**config.mk**
```make
export PLATFORM = asap7
export DESIGN_NAME = ifetch_unit
export DESIGN_NICKNAME = d
export VERILOG_FILES = /design/src/rtl/ifetch_unit.sv
export SDC_FILE = /design/constraint.sdc
export NUM_CORES = 1
export LEC_CHECK = 0
export BUFFER_PORTS_ARGS = -buffer_cell BUFx2_ASAP7_75t_R
export CORE_MARGIN = 1
export CORE_UTILIZATION = 45
export CORNER = TC
export DETAILED_ROUTE_END_ITERATION = 8
export HOLD_SLACK_MARGIN = 6.0
export PLACE_DENSITY = 0.69
export SYNTH_ARGS = -nofsm -noshare
export SYNTH_HDL_FRONTEND = slang
export SYNTH_SLANG_ARGS = --single-unit
```
**constraint.sdc**
```tcl
# times in ps, capacitances in fF
create_clock -name clk -period 310 [get_ports clk]
set_clock_uncertainty 5 [all_clocks]
set_input_delay 46.5 -clock clk [delete_from_list [all_inputs] [get_ports clk]]
set_output_delay 46.5 -clock clk [all_outputs]
set_load 1 [all_outputs]
```
**src/rtl/ifetch_unit.sv**
```systemverilog
// Instruction fetch unit: sequential PC, 1-cycle BRAM interface, 2-entry (instr, pc) buffer.
// Optional feature: define IFETCH_MISALIGN_CHECK_EN to trap misaligned redirects in HALT.
module ifetch_unit #(
  parameter logic [31:0] RESET_PC = 32'h0000_0000
) (
  input  logic        clk,
  input  logic        resetn,
  output logic [31:0] imem_addr,
  output logic        imem_en,
  input  logic [31:0] imem_rdata,
  input  logic        redirect_valid,
  input  logic [31:0] redirect_pc,
  output logic        instr_valid,
  input  logic        instr_ready,
  output logic [31:0] instr,
  output logic [31:0] instr_pc
`ifdef IFETCH_MISALIGN_CHECK_EN
  ,
  output logic        fetch_misalign
`endif
);

  typedef enum logic [1:0] {StBoot, StRun, StHalt} state_e;

  state_e      state_q;
  logic [31:0] pc_q;
  logic [31:0] inflight_pc_q;
  logic        inflight_q;
  logic [31:0] instr_mem_q [2];
  logic [31:0] pc_mem_q    [2];
  logic        rd_ptr_q;
  logic        wr_ptr_q;
  logic [1:0]  count_q;

  logic [31:0] target_pc;
  logic        redirect_ok;
  logic        redirect_bad;
  logic        pop;
  logic        fill;
  logic        fetch_seq;
  logic [2:0]  occupancy;

`ifdef IFETCH_MISALIGN_CHECK_EN
  logic misalign_q;
  assign target_pc      = redirect_pc;
  assign redirect_ok    = redirect_valid && (redirect_pc[1:0] == 2'b00);
  assign redirect_bad   = redirect_valid && (redirect_pc[1:0] != 2'b00);
  assign fetch_misalign = misalign_q;
`else
  // Low address bits are dropped so a redirect is always word aligned.
  assign target_pc    = redirect_pc & ~32'h0000_0003;
  assign redirect_ok  = redirect_valid;
  assign redirect_bad = 1'b0;
`endif

  assign instr_valid = (count_q != 2'd0);
  assign instr       = instr_mem_q[rd_ptr_q];
  assign instr_pc    = pc_mem_q[rd_ptr_q];
  assign pop         = instr_valid && instr_ready;
  // The in-flight response is dropped whenever a redirect lands in its arrival cycle.
  assign fill        = inflight_q && !redirect_valid;

  always_comb begin
    occupancy = {1'b0, count_q} + {2'b00, inflight_q};
    fetch_seq = (state_q == StRun) && (occupancy < (3'd2 + {2'b00, pop}));
  end

  always_comb begin
    imem_en   = 1'b0;
    imem_addr = RESET_PC;
    if (resetn) begin
      imem_en   = redirect_ok || (!redirect_valid && fetch_seq);
      imem_addr = redirect_valid ? target_pc : pc_q;
    end
  end

  always_ff @(posedge clk or negedge resetn) begin
    if (!resetn) begin
      state_q        <= StBoot;
      pc_q           <= RESET_PC;
      inflight_q     <= 1'b0;
      inflight_pc_q  <= 32'h0;
      instr_mem_q[0] <= 32'h0;
      instr_mem_q[1] <= 32'h0;
      pc_mem_q[0]    <= 32'h0;
      pc_mem_q[1]    <= 32'h0;
      rd_ptr_q       <= 1'b0;
      wr_ptr_q       <= 1'b0;
      count_q        <= 2'd0;
`ifdef IFETCH_MISALIGN_CHECK_EN
      misalign_q     <= 1'b0;
`endif
    end else if (redirect_valid) begin
      rd_ptr_q      <= 1'b0;
      wr_ptr_q      <= 1'b0;
      count_q       <= 2'd0;
      inflight_q    <= redirect_ok;
      inflight_pc_q <= target_pc;
      if (redirect_ok) begin
        pc_q    <= target_pc + 32'd4;
        state_q <= StRun;
      end else if (redirect_bad) begin
        state_q <= StHalt;
      end
`ifdef IFETCH_MISALIGN_CHECK_EN
      misalign_q <= redirect_bad;
`endif
    end else begin
      if (state_q == StBoot) begin
        state_q <= StRun;
      end
      inflight_q <= fetch_seq;
      if (fetch_seq) begin
        pc_q          <= pc_q + 32'd4;
        inflight_pc_q <= pc_q;
      end
      if (fill) begin
        instr_mem_q[wr_ptr_q] <= imem_rdata;
        pc_mem_q[wr_ptr_q]    <= inflight_pc_q;
        wr_ptr_q              <= ~wr_ptr_q;
      end
      if (pop) begin
        rd_ptr_q <= ~rd_ptr_q;
      end
      unique case ({fill, pop})
        2'b10:   count_q <= count_q + 2'd1;
        2'b01:   count_q <= count_q - 2'd1;
        default: count_q <= count_q;
      endcase
    end
  end

endmodule

```
Word-level counts from Yosys, hierarchy flattened
Index checks and enable logic that the tools add are counted.
W data, S select, Z words.
{"block": "op_classes", "add_sub_neg": 6, "div": 0, "n_eq_ne": 3, "shifts": 0, "mux": 26, "n_lt_le_gt_ge": 4, "n_bitwise": 5, "reduce_logical": 15, "n_mul": 0}
{"op": "$mux W32", "n": 13}
{"op": "$bwmux W64", "n": 2}
{"op": "$add A32 B3 Y32 const B", "n": 2}
{"op": "$demux W32 S1", "n": 1}
{"op": "$reduce_bool A2 Y1", "n": 5}
{"op": "$mux W1", "n": 6}
{"op": "$mux W2", "n": 3}
{"op": "$logic_and A1 B1 Y1", "n": 5}
{"op": "$eq A2 B1 Y1 const B", "n": 2}
{"op": "$ge A2 B2 Y1 const B", "n": 2}
{"op": "$not A1 Y2", "n": 2}
{"op": "$pmux W2 S2", "n": 1}
{"op": "$add A2 B1 Y3", "n": 1}
{"op": "$add A2 B1 Y3 const A", "n": 1}
{"op": "$lt A3 B3 Y1", "n": 1}
{"op": "$not A1 Y1", "n": 3}
{"op": "$reduce_bool A3 Y1", "n": 1}
{"op": "$add A2 B1 Y2 const B", "n": 1}
{"op": "$eq A2 B2 Y1 const B", "n": 1}
{"op": "$logic_not A2 Y1", "n": 1}
{"op": "$lt A2 B1 Y1 const B", "n": 1}
{"op": "$reduce_and A2 Y1", "n": 1}
{"op": "$sub A2 B1 Y2 const B", "n": 1}
{"op": "$logic_not A1 Y1", "n": 1}
{"op": "$logic_or A1 B1 Y1", "n": 1}
{"block": "word_totals", "out_inout_bits": 98, "regBits": 199, "latch_bits": 0, "inputBits": 68, "mem_count": 0, "rom_bits": 0, "ram_bits": 0, "elab_cells": 70}

Logic depth before layout (Yosys ltp)
Gate-level depths: netlist of run 1.
{"block": "depth", "word_depth": 8, "mapped_depth": 10, "depth_no_buf": 8}

Worst setup path before layout of run 1
No wires, ideal clock.
{"block": "synth_path", "path_kind": "register -> output", "startpoint": "register inflight_q", "endpoint": "output port imem_en", "setup_slack_ps": -22.7, "path_buffers": 3, "arrival_ps": 281.2, "required_time_ps": 258.5, "stages_incl_launch_ff": 10, "path_cell_list": "DFFASRHQNx1 -> BUFx2 -> OA21x2 -> AO21x1 -> NAND2x1 -> AND2x2 -> INVx1 -> BUFx2 -> BUFx2 -> AND2x2"}
{"block": "synth_via", "elab_chain_cells": 6}
{"element": "start, declared", "line_no": "28", "text": "logic inflight_q;"}
{"element": "start signal, assigned", "line_no": "97", "text": "inflight_q <= redirect_ok;"}
{"element": "start signal, assigned", "line_no": "112", "text": "inflight_q <= fetch_seq;"}
{"element": "$add A2 B1 Y3", "line_no": "64", "text": "occupancy = {1'b0, count_q} + {2'b00, inflight_q};"}
{"element": "$lt A3 B3 Y1", "line_no": "65", "text": "fetch_seq = (state_q == StRun) && (occupancy < (3'd2 + {2'b00, pop}));"}
{"element": "$logic_and A1 B1 Y1", "line_no": "65"}
{"element": "$logic_and A1 B1 Y1", "line_no": "72", "text": "imem_en = redirect_ok || (!redirect_valid && fetch_seq);"}
{"element": "$logic_or A1 B1 Y1", "line_no": "72"}
{"element": "$mux W1", "line_no": "71", "text": "if (resetn) begin"}
{"element": "end, declared", "line_no": "9", "text": "output logic imem_en,"}
Every way passes these cells.

Final worst setup path of run 1
{"block": "layout_path", "startpoint": "register count_q[0]", "endpoint": "output port imem_en"}
{"block": "layout_via", "elab_chain_cells": 8, "elab_cells_between_ends": 9, "cone_classes": "add/sub: 2; order compare: 1; mux: 1; reduce/logical: 5"}
{"element": "start, declared", "line_no": "33", "text": "logic [1:0] count_q;"}
{"element": "start signal, assigned", "line_no": "126", "text": "2'b10: count_q <= count_q + 2'd1;"}
{"element": "start signal, assigned", "line_no": "127", "text": "2'b01: count_q <= count_q - 2'd1;"}
{"element": "start signal, assigned", "line_no": "128", "text": "default: count_q <= count_q;"}
{"element": "$reduce_bool A2 Y1", "line_no": "56", "text": "assign instr_valid = (count_q != 2'd0);"}
{"element": "$logic_and A1 B1 Y1", "line_no": "59", "text": "assign pop = instr_valid && instr_ready;"}
{"element": "$add A2 B1 Y3", "line_no": "65"}
{"element": "$lt A3 B3 Y1 *", "line_no": "65"}
{"element": "$logic_and A1 B1 Y1 *", "line_no": "65"}
{"element": "$logic_and A1 B1 Y1 *", "line_no": "72"}
{"element": "$logic_or A1 B1 Y1 *", "line_no": "72"}
{"element": "$mux W1 *", "line_no": "71"}
Mark *: on every way between the ends. The rest lies on a longest branch, timed or not.

==> flow_metrics.tcl, run 1 <==
set metrics [dict create \
    setup_viol 63 \
    max-slew-margin-rel 0.368 \
    hold_path.class "in2reg" \
    layout_common_cells "TIEHIx1 (191), DFFASRHQNx1 (190), BUFx2 (178), BUFx3 (174), OA21x2 (133)" \
    cts_buffer_depth 2 \
    status "finished with violations" \
    mostFrequentLayoutCell "TIEHIx1" \
    cts-htree-levels 4 \
    max_freq_mhz 2920 \
    wire_per_inst_um 1.97 \
    cts_buffers 17 \
    p_per_area_nw_per_um2 12700 \
    reg2reg_to "pc_q[29]" \
    drv_cap 0 \
    holdPathStages 4 \
    drtPass1Iterations 4 \
    ioPinCount 166 \
    track_usage 0.0995 \
    wl_m3_um 1640 \
    reg2reg_depth 7 \
    grt_max_degree 98 \
    whs_endpoint "instr_mem_q[9]" \
    drt-initial-drc-count 273 \
    r2r_slack_ps 5 \
    area_delta_synth_final_pct 36.5 \
    crit_path_start_kind "flip-flop" \
    yosysSeqAreaShare 0.483 \
    cts_sinks 190 \
    drive_above_1_share 0.485 \
    crit_required_ps 259 \
    ys_warn_count 1 \
    dpl_worst_slack_ps -26.7 \
    antenna_cells 0 \
    worst-setup-path-type "reg2out" \
    die_w_um 20.2 \
    post-route-period-util 1.11 \
    synth_area_per_cell_um2 0.144 \
    fp.coreArea_um2 328 \
    violations "setup timing" \
    vdd_ir_drop_max_v 0.00443 \
    rsz0062_at_grt "true" \
    dr_total_vias 11200 \
    ys_ff_latch 190 \
    port_buffers 159 \
    end_kind "primary output" \
    initial_core_util 0.455 \
    worst_pin_slew_ps 202 \
    timing.hold.ws_ps 11.0 \
    die_y_um 20.2 \
    syn_area_um2 149 \
    hold_violations 0 \
    stdcell_count 1721 \
    maxSlewViolCount 0 \
    wl_m2_um 1280 \
    gp_congestion 0.540 \
    vias_per_cell 6.53 \
    globalRouteOverflowTotal 0 \
    dp_hpwl_um 2140 \
    min_from "imem_rdata[9]" \
    yosysUniqueCellTypes 31 \
    cts-root-buf "BUFx4" \
    dp.cells 1541 \
    clock_latency_ps 86 \
    drc_errors 0 \
    fp.dieArea_um2 408 \
    cts_tree "built" \
    nets 1642 \
    crit_arrival_ps 291 \
    period_minus_slack_ps 343 \
    drtAntennaViolNets 0 \
    num_rows 67 \
    worstPathMaxFanout 3 \
    clkSlewWorstSetupHoldPaths_ps 20 \
    worst_slack_ps -32.8 \
    grt_pass1_wl_um 5220 \
    grt_pass1_vias 9961 \
    syn_inst 1037 \
    wl_m4_um 383 \
    leakage_nw 156 \
    worstReg2RegStart "pc_q[11]" \
    wirelength_um 3390 \
]
==> flip-flops by register name, summed over array words and instances (netlist names) <==
register / cells
instr_mem_q: 64
pc_mem_q: 60
inflight_pc_q: 30
pc_q: 30
count_q: 2
inflight_q: 1
rd_ptr_q: 1
state_q: 1
wr_ptr_q: 1
==> worst max path at each step <==
| stage | to | cells past startpoint | startpoint | slack [ps] |
|---|---|---|---|---|
| after CTS | imem_en | 7 | count_q[0] | -37 |
| after global placement | pc_q[23] | 9 | redirect_valid | -24 |
| after floorplan | imem_en | 9 | count_q[0] | -0.7 |
| final | imem_en | 7 | count_q[0] | -33 |
| after global routing | imem_en | 7 | count_q[0] | -46 |
| after detailed placement | pc_q[23] | 9 | redirect_valid | -27 |
==> worst max-delay path: stages, from the launching register on <==
cell,delay (ps)
DFFASRHQNx1,67
OA21x2,30
AO21x1,23
NAND2x1,16
AND2x4,26
INVx5,8
AND2x4,18
BUFx6f,16
==> final cells by class <==
class / count / area, um2
Tie cell: 195 / 8.53
Fill cell: 1629 / 125
Inverter: 77 / 3.43
Multi-Input combinational cell: 690 / 71.7
Clock inverter: 12 / 2.11
Timing Repair Buffer: 403 / 38.2
Clock buffer: 20 / 3.69
Sequential cell: 190 / 72.0
Tap cell: 134 / 3.91
==> metal layers <==
metal | share of wire | track usage
M7 | 0 | 0
M6 | 0 | 0
M5 | 0.025 | 0.0208
M4 | 0.11 | 0.0265
M3 | 0.48 | 0.195
M2 | 0.38 | 0.246
==> through the flow <==
step                 util  power, mW  setup TNS (ps)  cell area (um2)
floorplan               -       1.62          -0.749              158
global placement    0.541       1.84            -471              178
detailed placement  0.541       1.85            -565              178
CTS                 0.606       2.54           -1322              199
global route        0.620       2.66           -2387              204
finish              0.620       2.58           -1510              204
==> logic make-up (layout without fill, tap and decap cells) <==
family,Yosys count,in the layout,synth area share
AO/OA/AOI/OAI,303,303,0.215
XOR/XNOR,13,13,0.0140
buffers and inverters,155,512,0.0625
flip-flops,190,190,0.483
other,2,195,0.000586
AND/OR/NAND/NOR,374,374,0.225
==> cell usage after synthesis <==
master	n	area, um2
AND2x2	101	8.84
AND3x1	19	1.66
AND3x2	1	0.102
AND4x1	13	1.33
AND5x1	1	0.117
AND5x2	1	0.292
AO21x1	103	9.01
AO31x2	7	1.63
AO32x1	1	0.117
AOI211x1	4	0.700
AOI21x1	37	4.32
AOI221x1	6	1.22
AOI22x1	2	0.292
BUFx2	71	5.18
BUFx3	4	0.350
BUFx6f	3	0.437
DFFASRHQNx1	190	72.0
INVx1	77	3.37
NAND2x1	146	12.8
NAND3x1	5	0.802
NOR2x1	74	6.47
OA21x2	133	13.6
OAI21x1	7	0.816
OAI22x1	3	0.437
OR2x2	1	0.0875
OR3x1	11	0.962
OR4x1	1	0.102
TIEHIx1	1	0.0437
TIELOx1	1	0.0437
XNOR2x2	4	0.642
XOR2x2	9	1.44
==> repair_timing <==
item / in CTS / in global routing
hold buffers: 70 / 18
gates resized for setup: 160 / 55
hold endpoints to repair: 105 / 26
pin swaps: 28 / 27
setup buffers: 32 / 21
setup endpoints to repair: 82 / 93
gates cloned: 15 / 2
==> report_power, final <==
part / switching (mW) / internal [mW]
clock network: 0.290 / 0.267
registers: 0.139 / 0.888
logic: 0.413 / 0.581
total: 0.842 / 1.74
Power figures use the tool's default switching activity.
==> run 2, diff against run 1 <==
- ABC_AREA: not set -> 1
==> flow_metrics.tcl, run 2 <==
set metrics [dict create \
    status "finished with violations" \
    violations "setup timing" \
    wire_per_inst_um 1.96 \
    antenna_cells 0 \
    synth_top_area_share 0.442 \
    dp.cells 1772 \
    cts-htree-levels 4 \
    path_cells "INVx2, OA21x2, OR3x1, NAND2x2, BUFx6f, AND2x4, BUFx6f" \
    wirelength_um 3880 \
    hold_path.class "in2reg" \
    p_per_area_nw_per_um2 15900 \
    port_buffers 159 \
    p_total_mw 3.55 \
    synth.largest_area_cell "DFFASRHQNx1" \
    max_freq_mhz 2800 \
    maxSlewViolCount 0 \
    dpl_worst_slack_ps -24.1 \
    num_rows 70 \
    largest_reg_flops 64 \
    cts_sinks 190 \
    wl_m4_um 418 \
    fp.coreArea_um2 358 \
    async_reset_ff_frac 1.00 \
    track_usage 0.106 \
    critPathSlowestCell "DFFASRHQNx1" \
    slowest_delay_ps 65 \
    fillCellCount 1889 \
    utilization 0.623 \
    cts_tree "built" \
    crit_top_cell "BUFx6f" \
    vdd_ir_drop_max_v 0.00539 \
    die_y_um 21.0 \
    p_int_mw 2.27 \
    syn_inst 1215 \
    synth.most_common_cell "NOR2x1" \
    globalRouteOverflowTotal 0 \
    synthTopCellsByArea "DFFASRHQNx1 (44%), NOR2x1 (14%), AO21x1 (10%)" \
    crit_path_start_kind "flip-flop" \
    drv_cap 0 \
    timing.hold.ws_ps 9.62 \
    drc_errors 0 \
    post-route-period-util 1.15 \
    grt_pass1_vias 11800 \
    worst_pin_slew_ps 208 \
    nets 1895 \
    top_layer "M5" \
    layout_common_cells "BUFx3 (243), NOR2x1 (199), TIEHIx1 (191), AO21x1 (190), DFFASRHQNx1 (190)" \
    stdcell_count 1980 \
    crit_required_ps 259 \
    largest_register "instr_mem_q" \
    top_regs "instr_mem_q x64, pc_mem_q x60" \
    yosys-top-cells-count "NOR2x1 (266), AO21x1 (190), DFFASRHQNx1 (190)" \
    yosysUniqueCellTypes 26 \
    grt_pass1_wl_um 5990 \
    fin_area_um2 223 \
    yosysSeqAreaShare 0.442 \
    syn_area_um2 163 \
    ys_ff_latch 190 \
    setup_viol 63 \
    critPathTopFamily "simple AND/OR/NAND/NOR gates" \
    worst-setup-path-type "reg2out" \
    ys_warn_count 1 \
    wl_m3_um 1970 \
    max-slew-margin-rel 0.349 \
    dr_total_vias 12800 \
    cts_buffers 17 \
    p_seq_frac 0.363 \
    ioPinCount 166 \
    leakage_nw 168 \
    hold_violations 0 \
    drt-initial-drc-count 204 \
    worstPathMaxFanout 3 \
    power_frac_clock 0.165 \
    drive_above_1_share 0.357 \
    end_kind "primary output" \
    mostFrequentLayoutCell "BUFx3" \
    grt_max_degree 85 \
    finalSetupTns_ps -1519 \
    clock_latency_ps 93 \
    placedInstanceArea_um2 194 \
    cts-root-buf "BUFx4" \
    ys.flop_type "DFFASRHQNx1" \
    drtAntennaViolNets 0 \
    dp_hpwl_um 2500 \
    clkSlewWorstSetupHoldPaths_ps 20 \
    area.sequential_um2 72.0 \
    crit_buf_inv 3 \
    area_delta_synth_final_pct 37.1 \
    cts_buffer_depth 2 \
    die_w_um 21.0 \
    p_sw_frac 0.363 \
    synth_area_per_cell_um2 0.134 \
    drtPass1Iterations 4 \
    period_minus_slack_ps 357 \
    p_sw_mw 1.29 \
    wl_m2_um 1430 \
    rsz0062_at_grt "true" \
    p_comb_frac 0.472 \
    multi_input_area_um2 83.4 \
    worst_slack_ps -46.8 \
    fp.dieArea_um2 442 \
    initial_core_util 0.455 \
    vias_per_cell 6.46 \
    crit_arrival_ps 305 \
    gp_congestion 0.555 \
]
==> run 2: cell type report <==
cell class                      count  area share
Clock inverter                      9     0.00581
Inverter                          106      0.0210
Sequential cell                   190       0.323
Clock buffer                       23      0.0196
Multi-Input combinational cell    838       0.373
Tie cell                          195      0.0382
Timing Repair Buffer              479       0.201
Tap cell                          140      0.0183
==> run 2: worst min-delay path, stage by stage <==
cell	delay, ps
BUFx2	16
AOI21x1	13
AND2x2	23
AOI21x1	10
NAND2x1	7
==> run 2: worst paths after layout <==
path	startpoint	end	slack [ps]	depth (start not counted)
worst max-delay path	inflight_q	imem_en	-47	7
worst max register to register	pc_q[16]	pc_q[22]	8	10
worst min register to register	pc_mem_q[8]	pc_mem_q[8]	57	1
worst min-delay path	redirect_pc[21]	pc_q[21]	10	5
min in group asynchronous	resetn	pc_mem_q[41]	17	5
max in group asynchronous	resetn	instr_mem_q[5]	136	6
==> run 2: metal layers <==
layer,up-vias,global-route usage
M1,4886,-
M2,7041,0.256
M3,792,0.217
M4,75,0.0301
M5,0,0.0171
M6,0,0
M7,-,0
==> run 2: repair_timing <==
item | 4_1_cts | 5_1_grt
setup endpoints to repair | 81 | 101
setup buffers | 33 | 47
pin swaps | 10 | 45
hold endpoints to repair | 100 | 32
hold buffers | 75 | 32
cloned | 12 | 2
resized for setup | 154 | 76
==> run 2: cells by family after synthesis <==
| group | Yosys count | share of synthesized area |
|---|---|---|
| XOR/XNOR | 11 | 0.0109 |
| flip-flops | 190 | 0.442 |
| AND/OR/NAND/NOR | 514 | 0.286 |
| AO/OA/AOI/OAI | 313 | 0.190 |
| other | 2 | 0.000537 |
| buffers and inverters | 185 | 0.0703 |
==> run 2: power by group through the flow <==
stage	Clock [mW]	Combinational, mW	Sequential, mW
4_1_cts	0.592	1.59	1.27
6_report	0.587	1.68	1.29
3_5_place_dp	0	1.33	1.27
2_1_floorplan	0	0.974	1.26
3_3_place_gp	0	1.32	1.27
5_1_grt	0.616	1.76	1.30
==> run 3, diff against run 2 <==
- CORE_UTILIZATION: 45 -> 30
- PLACE_DENSITY: 0.69 -> not set
==> flow_metrics.tcl, run 3 (synthesis results as in run 2) <==
set metrics [dict create \
    leakage_nw 171 \
    worst-setup-path-type "reg2out" \
    num_rows 85 \
    rsz0062_at_grt "true" \
    stdcell_count 2006 \
    worst_pin_slew_ps 141 \
    critPathTopFamily "simple AND/OR/NAND/NOR gates" \
    max-slew-margin-rel 0.560 \
    critPathSlowestCell "DFFASRHQNx1" \
    drtAntennaViolNets 0 \
    worstPathMaxFanout 4 \
    cts_buffers 17 \
    drc_errors 0 \
    dp.cells 1818 \
    crit_path_start_kind "flip-flop" \
    wirelength_um 4170 \
    dr_total_vias 12800 \
    largest_register "instr_mem_q" \
    mostFrequentLayoutCell "NOR2x1" \
    fp.dieArea_um2 640 \
    grt_max_degree 68 \
    port_buffers 159 \
    crit_required_ps 259 \
    p_per_area_nw_per_um2 16400 \
    utilization 0.423 \
    drt-initial-drc-count 211 \
    ioPinCount 166 \
    end_kind "primary output" \
    grt_pass1_wl_um 6260 \
    cts-root-buf "BUFx8" \
    die_y_um 25.3 \
    gp_congestion 0.566 \
    period_minus_slack_ps 344 \
    drtPass1Iterations 4 \
    wire_per_inst_um 2.08 \
    area_delta_synth_final_pct 38.3 \
    hold_path.class "in2async" \
    vias_per_cell 6.37 \
    cts-htree-levels 4 \
    fillCellCount 2553 \
    max_freq_mhz 2900 \
    p_comb_frac 0.453 \
    drv_cap 0 \
    globalRouteOverflowTotal 0 \
    fp.coreArea_um2 533 \
    nets 1891 \
    setup_viol 59 \
    dp_hpwl_um 2760 \
    layout_common_cells "NOR2x1 (223), BUFx3 (222), BUFx2 (196), TIEHIx1 (191)" \
    power_frac_clock 0.200 \
    grt_pass1_vias 11500 \
    path_cells "INVx2, OA21x2, OR3x1, NAND2x2, BUFx6f, AND2x4, BUFx6f" \
    hold_violations 0 \
    worst_slack_ps -34.3 \
    die_w_um 25.3 \
    initial_core_util 0.306 \
    slowest_delay_ps 63 \
    crit_top_cell "BUFx6f" \
    cts_buffer_depth 2 \
    cts_tree "built" \
    top_regs "instr_mem_q x64, pc_mem_q x60" \
    violations "setup timing" \
    vdd_ir_drop_max_v 0.00479 \
    largest_reg_flops 64 \
    status "finished with violations" \
    cts_sinks 190 \
    maxSlewViolCount 0 \
    p_seq_frac 0.347 \
    p_sw_frac 0.363 \
    post-route-period-util 1.11 \
    drive_above_1_share 0.342 \
    p_sw_mw 1.34 \
    antenna_cells 0 \
    clkSlewWorstSetupHoldPaths_ps 16 \
    clock_latency_ps 84 \
    track_usage 0.0777 \
    crit_arrival_ps 293 \
    p_int_mw 2.35 \
    crit_buf_inv 3 \
]
run 3: cell types whose count changed in the layout (fill, tap and decap cells not counted), sizes merged:
| cell | previous run | this run |
|---|---|---|
| BUF | 502 | 491 |
| INV | 113 | 118 |
| CKINVDC | 2 | 4 |
run 3: path summary, 6_finish.rpt:
kind / from / end / slack [ps] / cells past startpoint
setup / recovery: inflight_q / imem_en / -34 / 7
hold / removal: resetn / pc_q[12] / 10 / 2
setup reg to reg: inflight_q / pc_q[25] / 8 / 9
hold reg to reg: pc_mem_q[8] / pc_mem_q[8] / 54 / 1
max in group asynchronous: resetn / instr_mem_q[33] / 185 / 4
min in group clk: imem_rdata[7] / instr_mem_q[39] / 10 / 4
run 3: final cells by class:
cell class	instances	area, um2	area share
tie	195	8.53	0.0379
timing repair inverter	1	0.117	0.000518
timing repair buffer	474	45.1	0.200
inverter	106	4.77	0.0212
tap	170	4.96	0.0220
clock buffer	17	5.31	0.0236
clock inverter	15	2.43	0.0108
multi-input combinational	838	82.0	0.364
sequential	190	72.0	0.320
run 3: layer usage:
layer	vias to the layer above	global-route usage	wire (um)
M4	92	0.0259	378
M2	7133	0.191	1740
M6	0	0	0
M3	669	0.147	1980
M7	-	0	0
M5	0	0.0169	78
M1	4879	-	-
run 3: power by group through the flow:
stage          Sequential (mW)  Clock [mW]  Combinational (mW)
6_report                  1.28       0.738                1.67
5_1_grt                   1.30       0.775                1.75
4_1_cts                   1.28       0.750                1.59
3_5_place_dp              1.28           0                1.36
3_3_place_gp              1.27           0                1.35
2_1_floorplan             1.26           0               0.974
run 3: through the flow:
stage	worst slack (ps)	setup TNS, ps	hold WS [ps]	instance area (um2)	total power [mW]
after CTS	-37.8	-1423	6.11	219	3.62
after detailed placement	-24.1	-353	47.3	197	2.64
final	-34.3	-1152	10.0	225	3.69
after global placement	-21.9	-291	47.2	197	2.63
after global routing	-46.1	-1833	5.63	225	3.82
after floorplan	4.18	0	20.3	171	2.23
run 3: repair_timing:
action                                  4_1_cts  5_1_grt
endpoints found under the setup margin       70       81
setup buffers                                19       28
hold buffers                                 69       27
resized for setup                           148       37
pin swaps                                     8        8
gates cloned                                 14        4
endpoints found under the hold margin       116       29
